[src/rtl/pc_fetch_pkg.sv]
// Shared types and constants for the PC / instruction-fetch sequencer.
//   fetch_state_t : sequencer states (IDLE, FETCH, STALLED)
//   target_sel_t  : next-PC source select (SEQ, BRANCH, JUMP)
//   PC_STEP       : byte distance between sequential instruction words
package pc_fetch_pkg;

    localparam logic [31:0] PC_STEP = 32'd4;

    typedef enum logic [1:0] {
        IDLE    = 2'd0,
        FETCH   = 2'd1,
        STALLED = 2'd2
    } fetch_state_t;

    typedef enum logic [1:0] {
        SEQ    = 2'd0,
        BRANCH = 2'd1,
        JUMP   = 2'd2
    } target_sel_t;

endpackage

[src/rtl/pc_target_calc.sv]
// Purely combinational redirect-target calculator.
//   redir_pc4     in  32  PC+4 of the redirecting instruction
//   branch_offset in  32  sign-extended, pre-shifted byte offset
//   jump_index    in  26  instruction[25:0] of a jump
//   sel           in      target select (SEQ / BRANCH / JUMP)
//   target        out 32  selected target address
module pc_target_calc
    import pc_fetch_pkg::*;
(
    input  logic [31:0] redir_pc4,
    input  logic [31:0] branch_offset,
    input  logic [25:0] jump_index,
    input  target_sel_t sel,
    output logic [31:0] target
);

    always_comb begin
        // NOTE: default assignment first so no path through the case leaves
        // target unassigned, which would infer a latch.
        target = redir_pc4;
        unique case (sel)
            // Branch wraps modulo 2^32; no overflow is reported.
            BRANCH:  target = redir_pc4 + branch_offset;
            // Jump stays inside the 256 MB region of the delay-slot PC.
            JUMP:    target = {redir_pc4[31:28], jump_index, 2'b00};
            default: target = redir_pc4;
        endcase
    end

endmodule

[src/rtl/pc_fetch_unit.sv]
// Program counter and instruction-fetch sequencer.
//   clk, rst_n     clock, asynchronous active-low reset
//   stall          hold PC and suspend fetching
//   branch_taken   taken-branch redirect this cycle
//   jump           jump redirect this cycle (wins over branch_taken)
//   redir_pc4      PC+4 of the redirecting instruction
//   branch_offset  pre-shifted byte offset of the branch
//   jump_index     instruction[25:0] of the jump
//   imem_req       fetch request (held until imem_ack)
//   imem_addr      fetch address, equal to pc
//   imem_ack       memory returned the word for imem_addr this cycle
//   pc, pc_plus4   current PC and PC+4
//   fetch_valid    returned word is on the correct path
module pc_fetch_unit
    import pc_fetch_pkg::*;
#(
    parameter logic [31:0] RESET_PC = 32'h0000_0000
) (
    input  logic        clk,
    input  logic        rst_n,
    input  logic        stall,
    input  logic        branch_taken,
    input  logic        jump,
    input  logic [31:0] redir_pc4,
    input  logic [31:0] branch_offset,
    input  logic [25:0] jump_index,
    output logic        imem_req,
    output logic [31:0] imem_addr,
    input  logic        imem_ack,
    output logic [31:0] pc,
    output logic [31:0] pc_plus4,
    output logic        fetch_valid
);

    fetch_state_t state, state_next;
    target_sel_t  sel;
    logic         redirect;
    logic [31:0]  target;
    logic         pend;         // a redirect arrived while waiting for ack
    logic [31:0]  pend_target;  // most recent such redirect target

    assign redirect = jump | branch_taken;
    assign sel      = jump ? JUMP : (branch_taken ? BRANCH : SEQ);

    pc_target_calc u_target (
        .redir_pc4     (redir_pc4),
        .branch_offset (branch_offset),
        .jump_index    (jump_index),
        .sel           (sel),
        .target        (target)
    );

    // State register.
    always_ff @(posedge clk or negedge rst_n) begin
        // NOTE: sequential state uses non-blocking assignments so every
        // register samples pre-edge values regardless of statement order.
        if (!rst_n) state <= IDLE;
        else        state <= state_next;
    end

    // Next-state logic. A stall only takes effect once the outstanding
    // fetch has been acknowledged, so the request is never withdrawn.
    always_comb begin
        state_next = state;
        unique case (state)
            IDLE:    state_next = FETCH;
            FETCH:   if (imem_ack && stall) state_next = STALLED;
            STALLED: if (!stall) state_next = FETCH;
            default: state_next = IDLE;
        endcase
    end

    // Output logic; all outputs follow state/pc with no extra register.
    always_comb begin
        imem_req    = (state == FETCH);
        imem_addr   = pc;
        pc_plus4    = pc + PC_STEP;
        // A word returned while a redirect is pending or arriving belongs
        // to the wrong path and is squashed.
        fetch_valid = (state == FETCH) && imem_ack && !pend && !redirect;
    end

    // PC and pending-redirect registers.
    always_ff @(posedge clk or negedge rst_n) begin
        if (!rst_n) begin
            pc          <= RESET_PC;
            pend        <= 1'b0;
            pend_target <= '0;
        end else begin
            unique case (state)
                FETCH: begin
                    if (imem_ack) begin
                        // A redirect in the ack cycle is newer than any
                        // pending one, so it wins.
                        if (redirect)  pc <= target;
                        else if (pend) pc <= pend_target;
                        else           pc <= pc_plus4;
                        pend <= 1'b0;
                    end else if (redirect) begin
                        pend        <= 1'b1;
                        pend_target <= target;
                    end
                end
                IDLE, STALLED: begin
                    // No fetch outstanding: redirect lands directly.
                    if (redirect) pc <= target;
                end
                default: ;
            endcase
        end
    end

endmodule
[config.mk]
export PLATFORM = ihp-sg13g2
export DESIGN_NAME = pc_fetch_unit
export DESIGN_NICKNAME = d
export VERILOG_FILES = /design/src/rtl/pc_fetch_pkg.sv /design/src/rtl/pc_target_calc.sv /design/src/rtl/pc_fetch_unit.sv
export SDC_FILE = /design/constraint.sdc
export NUM_CORES = 1
export LEC_CHECK = 0
export BUFFER_PORTS_ARGS = -buffer_cell sg13g2_buf_4
export CAP_MARGIN = 20
export CORE_UTILIZATION = 50
export DETAILED_ROUTE_END_ITERATION = 12
export MAX_ROUTING_LAYER = Metal4
export PLACE_DENSITY_LB_ADDON = 0.08
export SKIP_LAST_GASP = 1
export SYNTH_ARGS = -nofsm -noshare
export SYNTH_HDL_FRONTEND = slang
export SYNTH_SLANG_ARGS = --single-unit
export TNS_END_PERCENT = 10
[constraint.sdc]
create_clock -name clk -period 2.8 [get_ports clk]
set_input_delay 0.42 -clock clk [delete_from_list [all_inputs] [get_ports clk]]
set_output_delay 0.42 -clock clk [all_outputs]
set_load 0.02 [all_outputs]
==> results of run 1 <==
-- power by group through the flow --
stage	combinational [W]	sequential, W	clock, W
after floorplan	0.000999	0.00195	0
after global placement	0.00187	0.00194	0
after detailed placement	0.00188	0.00196	0
after CTS	0.00190	0.00195	0.00123
after global routing	0.00204	0.00199	0.00126
final	0.00188	0.00195	0.00121
-- per-layer routing --
metal   routed length [microns]  vias up  track usage (%)
Metal5                        0        -                -
Metal4                      718        0                0
Metal3                    13000      139             17.6
Metal2                    14900     2993             27.5
Metal1                        -     3365                -
-- cell type report --
cell class	instances	area, sq um
Clock buffer	17	749
Clock inverter	13	70.8
Fill cell	1164	7850
Inverter	40	218
Multi-Input combinational cell	648	6680
Sequential cell	67	3280
Timing Repair Buffer	251	3220
-- critical path: stages (launching register included) --
cell,delay [ns]
dfrbpq_1,0.27
and4_1,0.24
nand4_1,0.20
nor4_2,0.23
buf_1,0.14
and4_1,0.23
nand4_1,0.21
nor2_2,0.09
xnor2_1,0.14
buf_4,0.15
-- cell families (layout without fill, tap and decap cells) --
group	after synthesis	after routing	share of synthesized area, %
and+or+nand+nor	299	299	23.5
AOI/OAI and AO/OA	258	258	23.8
buffers and inverters	155	321	11.6
xor gates and xnor gates	83	83	10.7
DFF	67	67	29.1
muxes	8	8	1.29
-- registers in the layout, summed over array words and instances (netlist names) --
name	cells
imem_addr	32
state	2
pend_target	32
pend	1
-- stage by stage --
step                      total power, W  setup WS, ns  utilization [%]
after floorplan                  0.00295         0.620                -
after global placement           0.00381         0.401             60.6
after detailed placement         0.00384         0.263             60.6
after CTS                        0.00507        0.0271             64.3
after global routing             0.00529       0.00571             64.4
final                            0.00504         0.188             64.4
-- cell usage after synthesis (all sizes together), types with 19 or more instances --
cell type,count
a21o,29
a21oi,86
a221oi,23
a22oi,52
buf,115
dfrbpq,67
inv,40
nand2,57
nand3,40
nor2,93
nor3,19
o21ai,68
xnor2,54
xor2,29
-- how the worst min path moves through the flow --
stage                               start               to  slack, ns  depth (start not counted)
after global routing                stall         state[1]       0.29                          3
final                               stall         state[0]       0.30                          2
after CTS                           stall         state[1]       0.28                          3
after global placement    pend_target[25]  pend_target[25]       0.29                          2
after floorplan           pend_target[25]  pend_target[25]       0.28                          2
after detailed placement   pend_target[8]   pend_target[8]       0.29                          2
==> impl_metrics.csv, run 1 <==
group,metric,value,unit
cells_and_area,num_antenna_cells,0,
detailed_routing,avgRoutedWirePerCell,27.5,microns
clock_tree,cts.clk_slew.worst_paths,0.03,ns
run,cap_violations,0,
logic_synthesis,synth_ff_type,"dfrbpq_1",
die,dieArea,0.0343,sq mm
cells_and_area,layout_common_cells,"buf_4, nor2_1, a21oi_1, o21ai_1, dfrbpq_1",
clock_tree,cts_buffers,17,
setup_path,cp-startpoint,"imem_addr[2]",
setup_path,reg2reg_to,"imem_addr[28]",
pwr,power_density,354,mW/mm^2
cells_and_area,final_common_cell,"buf_4",
grt,grt_max_degree,17,
clock_tree,cts_root_buf,"buf_8",
detailed_routing,dr.pass1.iters,5,
setup_path,r2r_slack,0.58,ns
run_status,violations,"fanout limit",
grt,grt_pass1_wl,43800,microns
sta,final_max_slew_viol_count,0,
sta,period_share,93.3,%
run_status,status,"finished with violations",
detailed_routing,drt.antenna.violating_nets,0,
die,io_pins,194,
setup_path,cp-endpoint,"pc_plus4[28]",
grt,first_global_vias,6603,
logic_synthesis,ys_seq_area_share,29.1,%
clock_tree,cts_setup_buffers,0,
setup_path,rr_worst_depth,12,
die,initial_utilization,51.0,%
detailed_routing,vias,6497,
worst_hold_path,hold_path.class,"in2reg",
logic_synthesis,synth.avg_cell_area,13.0,sq um
placement,dp_hpwl,23800,microns
clock_tree,clock_sinks,67,
pwr,p_comb_share,37.3,%
sta,drv_fanout,1,
pwr,power.leakage,596,nW
sta,clock_skew,0.00389,ns
setup_path,crit_required,2.38,ns
cells_and_area,drive_gt1_share,21.9,%
die,tapCellCount,0,
logic_synthesis,syn-num-nets,966,
sta,rsz0062_at_grt,"false",
logic_synthesis,syn_inst,870,
logic_synthesis,synth_top_area_cell,"dfrbpq_1",
placement,placed_cell_area,0.0134,sq mm
clock_tree,htreeDepth,4,
sta,finalHoldViolCount,0,
sta,worst_pin_slew,0.516,ns
detailed_routing,drt_iter0_drc,375,
die,die_h,185,microns
setup_path,start_kind,"flip-flop",
pwr,seqPwrFrac,38.7,%
logic_synthesis,ys_types,37,
grt,grt_usage,15.3,%
placement,io_buffers,193,
sta,worst_hold_slack,0.302,ns
cells_and_area,area_growth,26.2,%
detailed_routing,wl,28500,microns
setup_path,cp_max_fo,8,
pwr,internal-power,0.00346,W
logic_synthesis,ys_ff_latch,67,
logic_synthesis,syn_area,0.0113,sq mm
placement,place_congestion,0.656,
die,rows,39,
pwr,p_sw_share,31.3,%
die,fp.dieW,185,microns
logic_synthesis,ys_top_cells_by_area,"dfrbpq_1, xnor2_1, a21oi_1",
logic_synthesis,synth_top_cell_area_share,29.1,%
clock_tree,cts_buffer_depth,2,
logic_synthesis,ys_warn_count,1,
cells_and_area,finalNetCount,1121,
setup_path,crit_arrival,2.19,ns
pwr,peakVddDrop,8750,uV
cells_and_area,fin_area,0.0142,sq mm
setup_path,critPathKind,"reg2out",
grt,gr-total-overflow,0,
die,core_area,0.0221,sq mm
sta,period_needed,2.61,ns
clock_tree,ctsHoldBuffers,0,
sta,relSlewSlack,79.4,%
setup_path,end_kind,"output pin",
sta,fmax,0.383,GHz
placement,place_inst,1001,
clock_tree,cts-resized-gates,0,
pwr,power.switching,0.00158,W
cells_and_area,fin_cells,1036,
detailed_routing,drc,0,
grt,grt_antenna_before_repair,0,
detailed_routing,viasPerCell,6.27,
sta,totalNegativeSetupSlack,0,ns
clock_tree,cts_tree,"done",
pwr,clkPwrFrac,24.0,%
clock_tree,clock_latency,0.29,ns
sta,setup_viol,0,
setup_path,r2r_start,"imem_addr[2]",
(Power assumes the default switching activity.)
==> run 2: changes to the inputs <==
--- a/config.mk
+++ b/config.mk
@@ -10,4 +10,5 @@
 export CORE_UTILIZATION = 50
 export DETAILED_ROUTE_END_ITERATION = 12
+export GPL_ROUTABILITY_DRIVEN = 0
 export MAX_ROUTING_LAYER = Metal4
 export PLACE_DENSITY_LB_ADDON = 0.08
==> constraint.sdc (replaced) <==
create_clock -name clk -period 2.8 [get_ports clk]
set_input_delay 0.28 -clock clk [delete_from_list [all_inputs] [get_ports clk]]
set_output_delay 0.28 -clock clk [all_outputs]
set_load 0.02 [all_outputs]
==> run 2 against run 1 <==
  * The run still ends with fanout limit unresolved
  * Sequential cell count unchanged
  * First-iteration DRC count rose by 6.7%
  * Sequential share of layout area barely moved
  * Clock skew shrank 0.0013 ns
==> impl_metrics.csv, run 2 (synthesized netlist as in run 1, its figures left out) <==
group,metric,value,unit
setup_path,cp.depth,9,
clock_tree,htreeDepth,4,
setup_path,path_delay_family,"simple AND/OR/NAND/NOR gates",
setup_path,cpPeakStageDelay,0.27,ns
clock_tree,cts.clk_slew.worst_paths,0.03,ns
setup_path,rr_worst_depth,12,
sta,fmax,0.393,GHz
setup_path,end_kind,"output pin",
placement,placed_cell_area,0.0134,sq mm
cells_and_area,fin_area,0.0142,sq mm
sta,drv_fanout,1,
placement,io_buffers,193,
sta,finalHoldViolCount,0,
grt,grt_max_degree,17,
sta,clock_skew,0.00255,ns
die,core_area,0.0221,sq mm
run_status,violations,"fanout limit",
detailed_routing,wl,28200,microns
setup_path,cp_max_fo,8,
clock_tree,cts_root_buf,"buf_8",
pwr,peakVddDrop,4850,uV
clock_tree,clock_sinks,67,
die,rows,39,
sta,final_max_slew_viol_count,0,
setup_path,reg2reg_to,"imem_addr[28]",
setup_path,start_kind,"flip-flop",
grt,grt_usage,15.0,%
pwr,finalPower,0.00504,W
die,die_h,185,microns
sta,setup_viol,0,
run,cap_violations,0,
setup_path,cp-endpoint,"pc_plus4[28]",
die,dieArea,0.0343,sq mm
clock_tree,cts_buffers,17,
detailed_routing,avgRoutedWirePerCell,27.3,microns
cells_and_area,finalNetCount,1118,
grt,first_global_vias,6440,
setup_path,r2r_start,"imem_addr[2]",
clock_tree,cts-resized-gates,0,
sta,period_share,90.9,%
die,fp.dieW,185,microns
die,tapCellCount,0,
sta,rsz0062_at_grt,"false",
setup_path,crit_slowest_cell,"nand4_1",
setup_path,crit_required,2.52,ns
sta,relSlewSlack,80.9,%
grt,grt_antenna_before_repair,0,
grt,gr-total-overflow,0,
clock_tree,cts_buffer_depth,2,
cells_and_area,drive_gt1_share,22.0,%
cells_and_area,final_common_cell,"buf_4",
detailed_routing,drt_iter0_drc,400,
pwr,power.leakage,591,nW
pwr,power_density,355,mW/mm^2
setup_path,r2r_slack,0.50,ns
clock_tree,ctsHoldBuffers,0,
detailed_routing,dr.pass1.iters,5,
grt,grt_pass1_wl,42900,microns
setup_path,crit_arrival,2.26,ns
clock_tree,clock_latency,0.29,ns
sta,worst_pin_slew,0.479,ns
cells_and_area,layout_common_cells,"buf_4, nor2_1, a21oi_1, o21ai_1, dfrbpq_1",
setup_path,cp-startpoint,"imem_addr[2]",
worst_hold_path,hold_start,"stall",
worst_hold_path,hold_path.class,"in2reg",
setup_path,critPathKind,"reg2out",
detailed_routing,viasPerCell,6.23,
placement,dp_hpwl,23700,microns
detailed_routing,vias,6440,
cells_and_area,area_growth,26.1,%
detailed_routing,drc,0,
clock_tree,cts_tree,"done",
die,io_pins,194,
cells_and_area,nFillCells,1192,
cells_and_area,num_antenna_cells,0,
run_status,status,"finished with violations",
die,initial_utilization,51.0,%
setup_path,cp_cell_sequence,"and4_1, nand4_1, nor4_2, buf_2, and4_1, nand4_1, nor2_2, xnor2_1, buf_4",
sta,period_needed,2.54,ns
sta,totalNegativeSetupSlack,0,ns
setup_path,path_buf_inv,2,
detailed_routing,drt.antenna.violating_nets,0,
## run 2: cell types whose count changed in the layout (fill, tap and decap cells not counted), sizes merged
cell  before  now
buf      268  265
## run 2: per-stage QoR
step           hold slack [ns]  utilization [%]  setup slack (ns)  std cells
6_report                 0.145             64.3             0.255       1033
5_1_grt                  0.132             64.3            0.0443       1033
4_1_cts                  0.133             64.2            0.0620       1030
3_5_place_dp             0.291             60.5             0.274       1000
3_3_place_gp             0.287             60.5             0.400       1000
2_1_floorplan            0.275                -             0.621        870
## run 2: worst min-delay path by stage
stage,endpoint,slack [ns],depth (start not counted)
finish,state[1],0.14,3
global route,state[1],0.13,3
CTS,state[1],0.13,3
detailed placement,pend_target[0],0.29,2
global placement,pend_target[25],0.29,2
floorplan,pend_target[25],0.28,2
## run 2: per-layer routing
| layer | global-route usage [%] | vias up | wire, microns |
|---|---|---|---|
| Metal5 | - | - | 0 |
| Metal3 | 17.3 | 139 | 12900 |
| Metal2 | 27.2 | 2943 | 14600 |
| Metal4 | 0 | 0 | 750 |
| Metal1 | - | 3358 | - |
## run 2: what timing repair did
| action | 4_1_cts | 5_1_grt |
|---|---|---|
| endpoints found under the setup margin | 0 | 3 |
| hold endpoints to repair | 0 | 0 |
| setup buffers | 0 | 3 |
## run 2: power by group
part           switching (W)  internal [W]
Sequential          0.000238       0.00171
Clock               0.000351      0.000867
Combinational       0.000988      0.000883
## run 2: worst reg2reg max path, stage by stage (launching register included)
cell      delay [ns]
dfrbpq_1        0.26
and4_1          0.25
nand4_1         0.27
nor4_2          0.14
buf_2           0.14
and4_1          0.23
nand4_1         0.21
nor2_2          0.09
xnor2_1         0.17
a221oi_1        0.19
nand3_1         0.12
o21ai_1         0.07
a21oi_1         0.05
## run 2: cell type report
class / instances / area (sq um) / share of cell area, %
clock buffer: 17 / 749 / 5.28
clock inverter: 13 / 70.8 / 0.498
inverter: 40 / 218 / 1.53
multi-input combinational: 648 / 6680 / 47.0
sequential: 67 / 3280 / 23.1
timing repair buffer: 248 / 3200 / 22.5
==> run 3: changes to the inputs <==
- ABC_AREA: not set -> 1
- BUFFER_PORTS_ARGS: -buffer_cell sg13g2_buf_4 -> -buffer_cell sg13g2_buf_2
- CAP_MARGIN: 20 -> not set
==> run 3 against run 2 <==
  * Utilization grew 4.2 points
  * Final area decreased by 13%
  * Register-to-register slack lost 0.92 ns
  * Synthesized cell count decreased by 12%
  * Die area shrank 13%
  * The flow finishes with violations (fanout limit, setup timing)
  * Global-route usage grew 0.29 points
  * Combinational power rose by 21%
==> impl_metrics.csv, run 3 <==
group,metric,value,unit
detailed_routing,drc,0,
clock_tree,clock_sinks,67,
sta,relSlewSlack,85.0,%
logic_synthesis,ys_top_cells_by_area,"dfrbpq_1, nand2_1, a21oi_1",
setup_path,path_buf_inv,30,
die,dieArea,0.0297,sq mm
placement,placed_cell_area,0.0115,sq mm
pwr,power.switching,0.00189,W
sta,final_max_slew_viol_count,0,
grt,grt_pass1_wl,38300,microns
logic_synthesis,synth_top_cell_area_share,34.8,%
cells_and_area,area_growth,31.4,%
placement,io_buffers,193,
detailed_routing,drt_iter0_drc,282,
run,cap_violations,0,
worst_hold_path,hold_path.class,"in2reg",
grt,grt_max_degree,17,
logic_synthesis,syn-num-nets,860,
setup_path,path_delay_family,"buffers and inverters",
setup_path,cp_max_fo,2,
sta,finalHoldViolCount,0,
sta,fmax,0.284,GHz
logic_synthesis,syn_inst,764,
logic_synthesis,synth.top_cells.by_count,"inv_1, nand2_1, a21oi_1",
clock_tree,cts_root_buf,"buf_4",
setup_path,critPathKind,"reg2out",
logic_synthesis,ys_ff_latch,67,
clock_tree,cts_buffers,17,
detailed_routing,avgRoutedWirePerCell,22.3,microns
logic_synthesis,ys_warn_count,1,
pwr,p_sw_share,36.8,%
setup_path,start_kind,"flip-flop",
setup_path,crit_slowest_cell,"dfrbpq_2",
setup_path,cp-startpoint,"imem_addr[3]",
setup_path,crit_arrival,3.25,ns
logic_synthesis,syn_area,0.00945,sq mm
detailed_routing,dr.pass1.iters,5,
placement,dp_hpwl,19800,microns
grt,gr-total-overflow,0,
grt,first_global_vias,6050,
clock_tree,cts.clk_slew.worst_paths,0.03,ns
logic_synthesis,ys_types,32,
logic_synthesis,synth.avg_cell_area,12.4,sq um
setup_path,crit_required,2.52,ns
run_status,violations,"fanout limit, setup timing",
sta,period_needed,3.53,ns
clock_tree,ctsHoldBuffers,0,
clock_tree,clock_latency,0.33,ns
sta,drv_fanout,1,
cells_and_area,layout_common_cells,"buf_2, buf_1, inv_1, nand2_1, a21oi_1",
pwr,peakVddDrop,7790,uV
placement,dp_slack,-0.607,ns
detailed_routing,viasPerCell,5.48,
setup_path,rr_worst_depth,40,
cells_and_area,drive_gt1_share,27.0,%
die,die_h,172,microns
pwr,internal-power,0.00325,W
die,io_pins,194,
pwr,clkPwrFrac,14.1,%
logic_synthesis,synth_ff_type,"dfrbpq_1",
sta,setup_viol,24,
grt,grt_usage,15.3,%
sta,rsz0062_at_grt,"true",
clock_tree,cts_buffer_depth,2,
pwr,seqPwrFrac,41.7,%
setup_path,reg2reg_to,"imem_addr[11]",
cells_and_area,postLayoutCoreUtil,68.6,%
grt,grt_antenna_before_repair,0,
pwr,power.leakage,423,nW
setup_path,crit_top_cell,"buf_1",
die,rows,35,
setup_path,cp-endpoint,"pc_plus4[11]",
cells_and_area,finalNetCount,1180,
logic_synthesis,synth_most_common_cell,"inv_1",
detailed_routing,wl,24400,microns
setup_path,cp.depth,37,
die,tapCellCount,0,
setup_path,r2r_slack,-0.42,ns
die,core_area,0.0181,sq mm
pwr,p_comb_share,44.2,%
setup_path,r2r_start,"imem_addr[3]",
sta,worst_pin_slew,0.377,ns
detailed_routing,drt.antenna.violating_nets,0,
run_status,status,"finished with violations",
setup_path,cpPeakStageDelay,0.19,ns
sta,fin_ws,-0.726,ns
die,fp.dieW,172,microns
cells_and_area,fin_area,0.0124,sq mm
cells_and_area,final_common_cell,"buf_2",
clock_tree,htreeDepth,4,
logic_synthesis,ys_seq_area_share,34.8,%
clock_tree,cts_tree,"done",
detailed_routing,vias,5998,
setup_path,end_kind,"output pin",
logic_synthesis,synth_top_area_cell,"dfrbpq_1",
sta,clock_skew,0.00433,ns
sta,period_share,126,%
cells_and_area,num_antenna_cells,0,
die,initial_utilization,52.2,%
pwr,power_density,414,mW/mm^2
-- run 3: cell count changes after synthesis, sizes merged, moves of 13 or more --
cell   before  now
a21o       29    7
a21oi      86   73
a22oi      52   30
and3       15    0
buf       115   58
inv        40  116
nand2      57  133
o21ai      68   35
xnor2      54   28
xor2       29    7
-- run 3: worst min path at each step --
stage | start | end | slack (ns) | cells after the start
2_1_floorplan | pend_target[9] | pend_target[9] | 0.27 | 2
3_3_place_gp | pend_target[9] | pend_target[9] | 0.29 | 2
3_5_place_dp | pend_target[6] | pend_target[6] | 0.29 | 2
4_1_cts | stall | state[1] | 0.13 | 3
5_1_grt | rst_n | imem_addr[0] | 0.13 | 1
6_report | stall | state[1] | 0.15 | 3
-- run 3: routing by layer --
| layer | wire length [microns] | up-vias | GRT usage, % |
|---|---|---|---|
| Metal5 | 0 | - | - |
| Metal4 | 1240 | 0 | 0.887 |
| Metal3 | 10100 | 191 | 16.2 |
| Metal2 | 13100 | 2661 | 28.6 |
| Metal1 | - | 3146 | - |
-- run 3: logic make-up after synthesis --
group,Yosys count,synth area share [%]
buffers and inverters,174,12.8
XOR/XNOR,35,5.38
AO/OA/AOI/OAI,163,17.5
flip-flops,67,34.8
multiplexers,4,0.768
AND/OR/NAND/NOR,321,28.8
-- run 3: power by group through the flow --
stage / sequential (W) / clock (W) / combinational [W]
global placement: 0.00214 / 0 / 0.00218
CTS: 0.00214 / 0.000735 / 0.00226
finish: 0.00214 / 0.000726 / 0.00227
detailed placement: 0.00215 / 0 / 0.00223
global route: 0.00218 / 0.000782 / 0.00249
floorplan: 0.00224 / 0 / 0.00131
-- run 3: repair_timing --
item                                   CTS  global route
setup buffers                           69            10
endpoints found under the hold margin    0             0
setup endpoints to repair               21            32
gates resized for setup                  7            14
gates cloned                             0             0
pin swaps                                5            13
-- run 3: worst reg2reg max path, delay by kind of cell, from the launching register on --
family,cells,stage delay (ns)
buf+inv,30,2.01
simple gates,8,0.73
flops,1,0.19
xor+xnor,1,0.12
compound gates,1,0.06
-- run 3: final cells by class --
class                           instances  area, sq um
Clock inverter                         13         70.8
Fill cell                             987         5690
Sequential cell                        67         3290
Multi-Input combinational cell        523         5000
Timing Repair Buffer                  359         2990
Inverter                              116          673
Clock buffer                           17          392
-- run 3: stage by stage --
step                TNS (ns)  hold slack (ns)  total power [W]  std cells
global placement       -6.05            0.285          0.00432       1010
global route          -17.55            0.126          0.00545       1095
floorplan              -1.35            0.271          0.00354        764
detailed placement     -8.26            0.286          0.00438       1010
finish                 -9.06            0.145          0.00514       1095
CTS                    -6.24            0.129          0.00514       1109
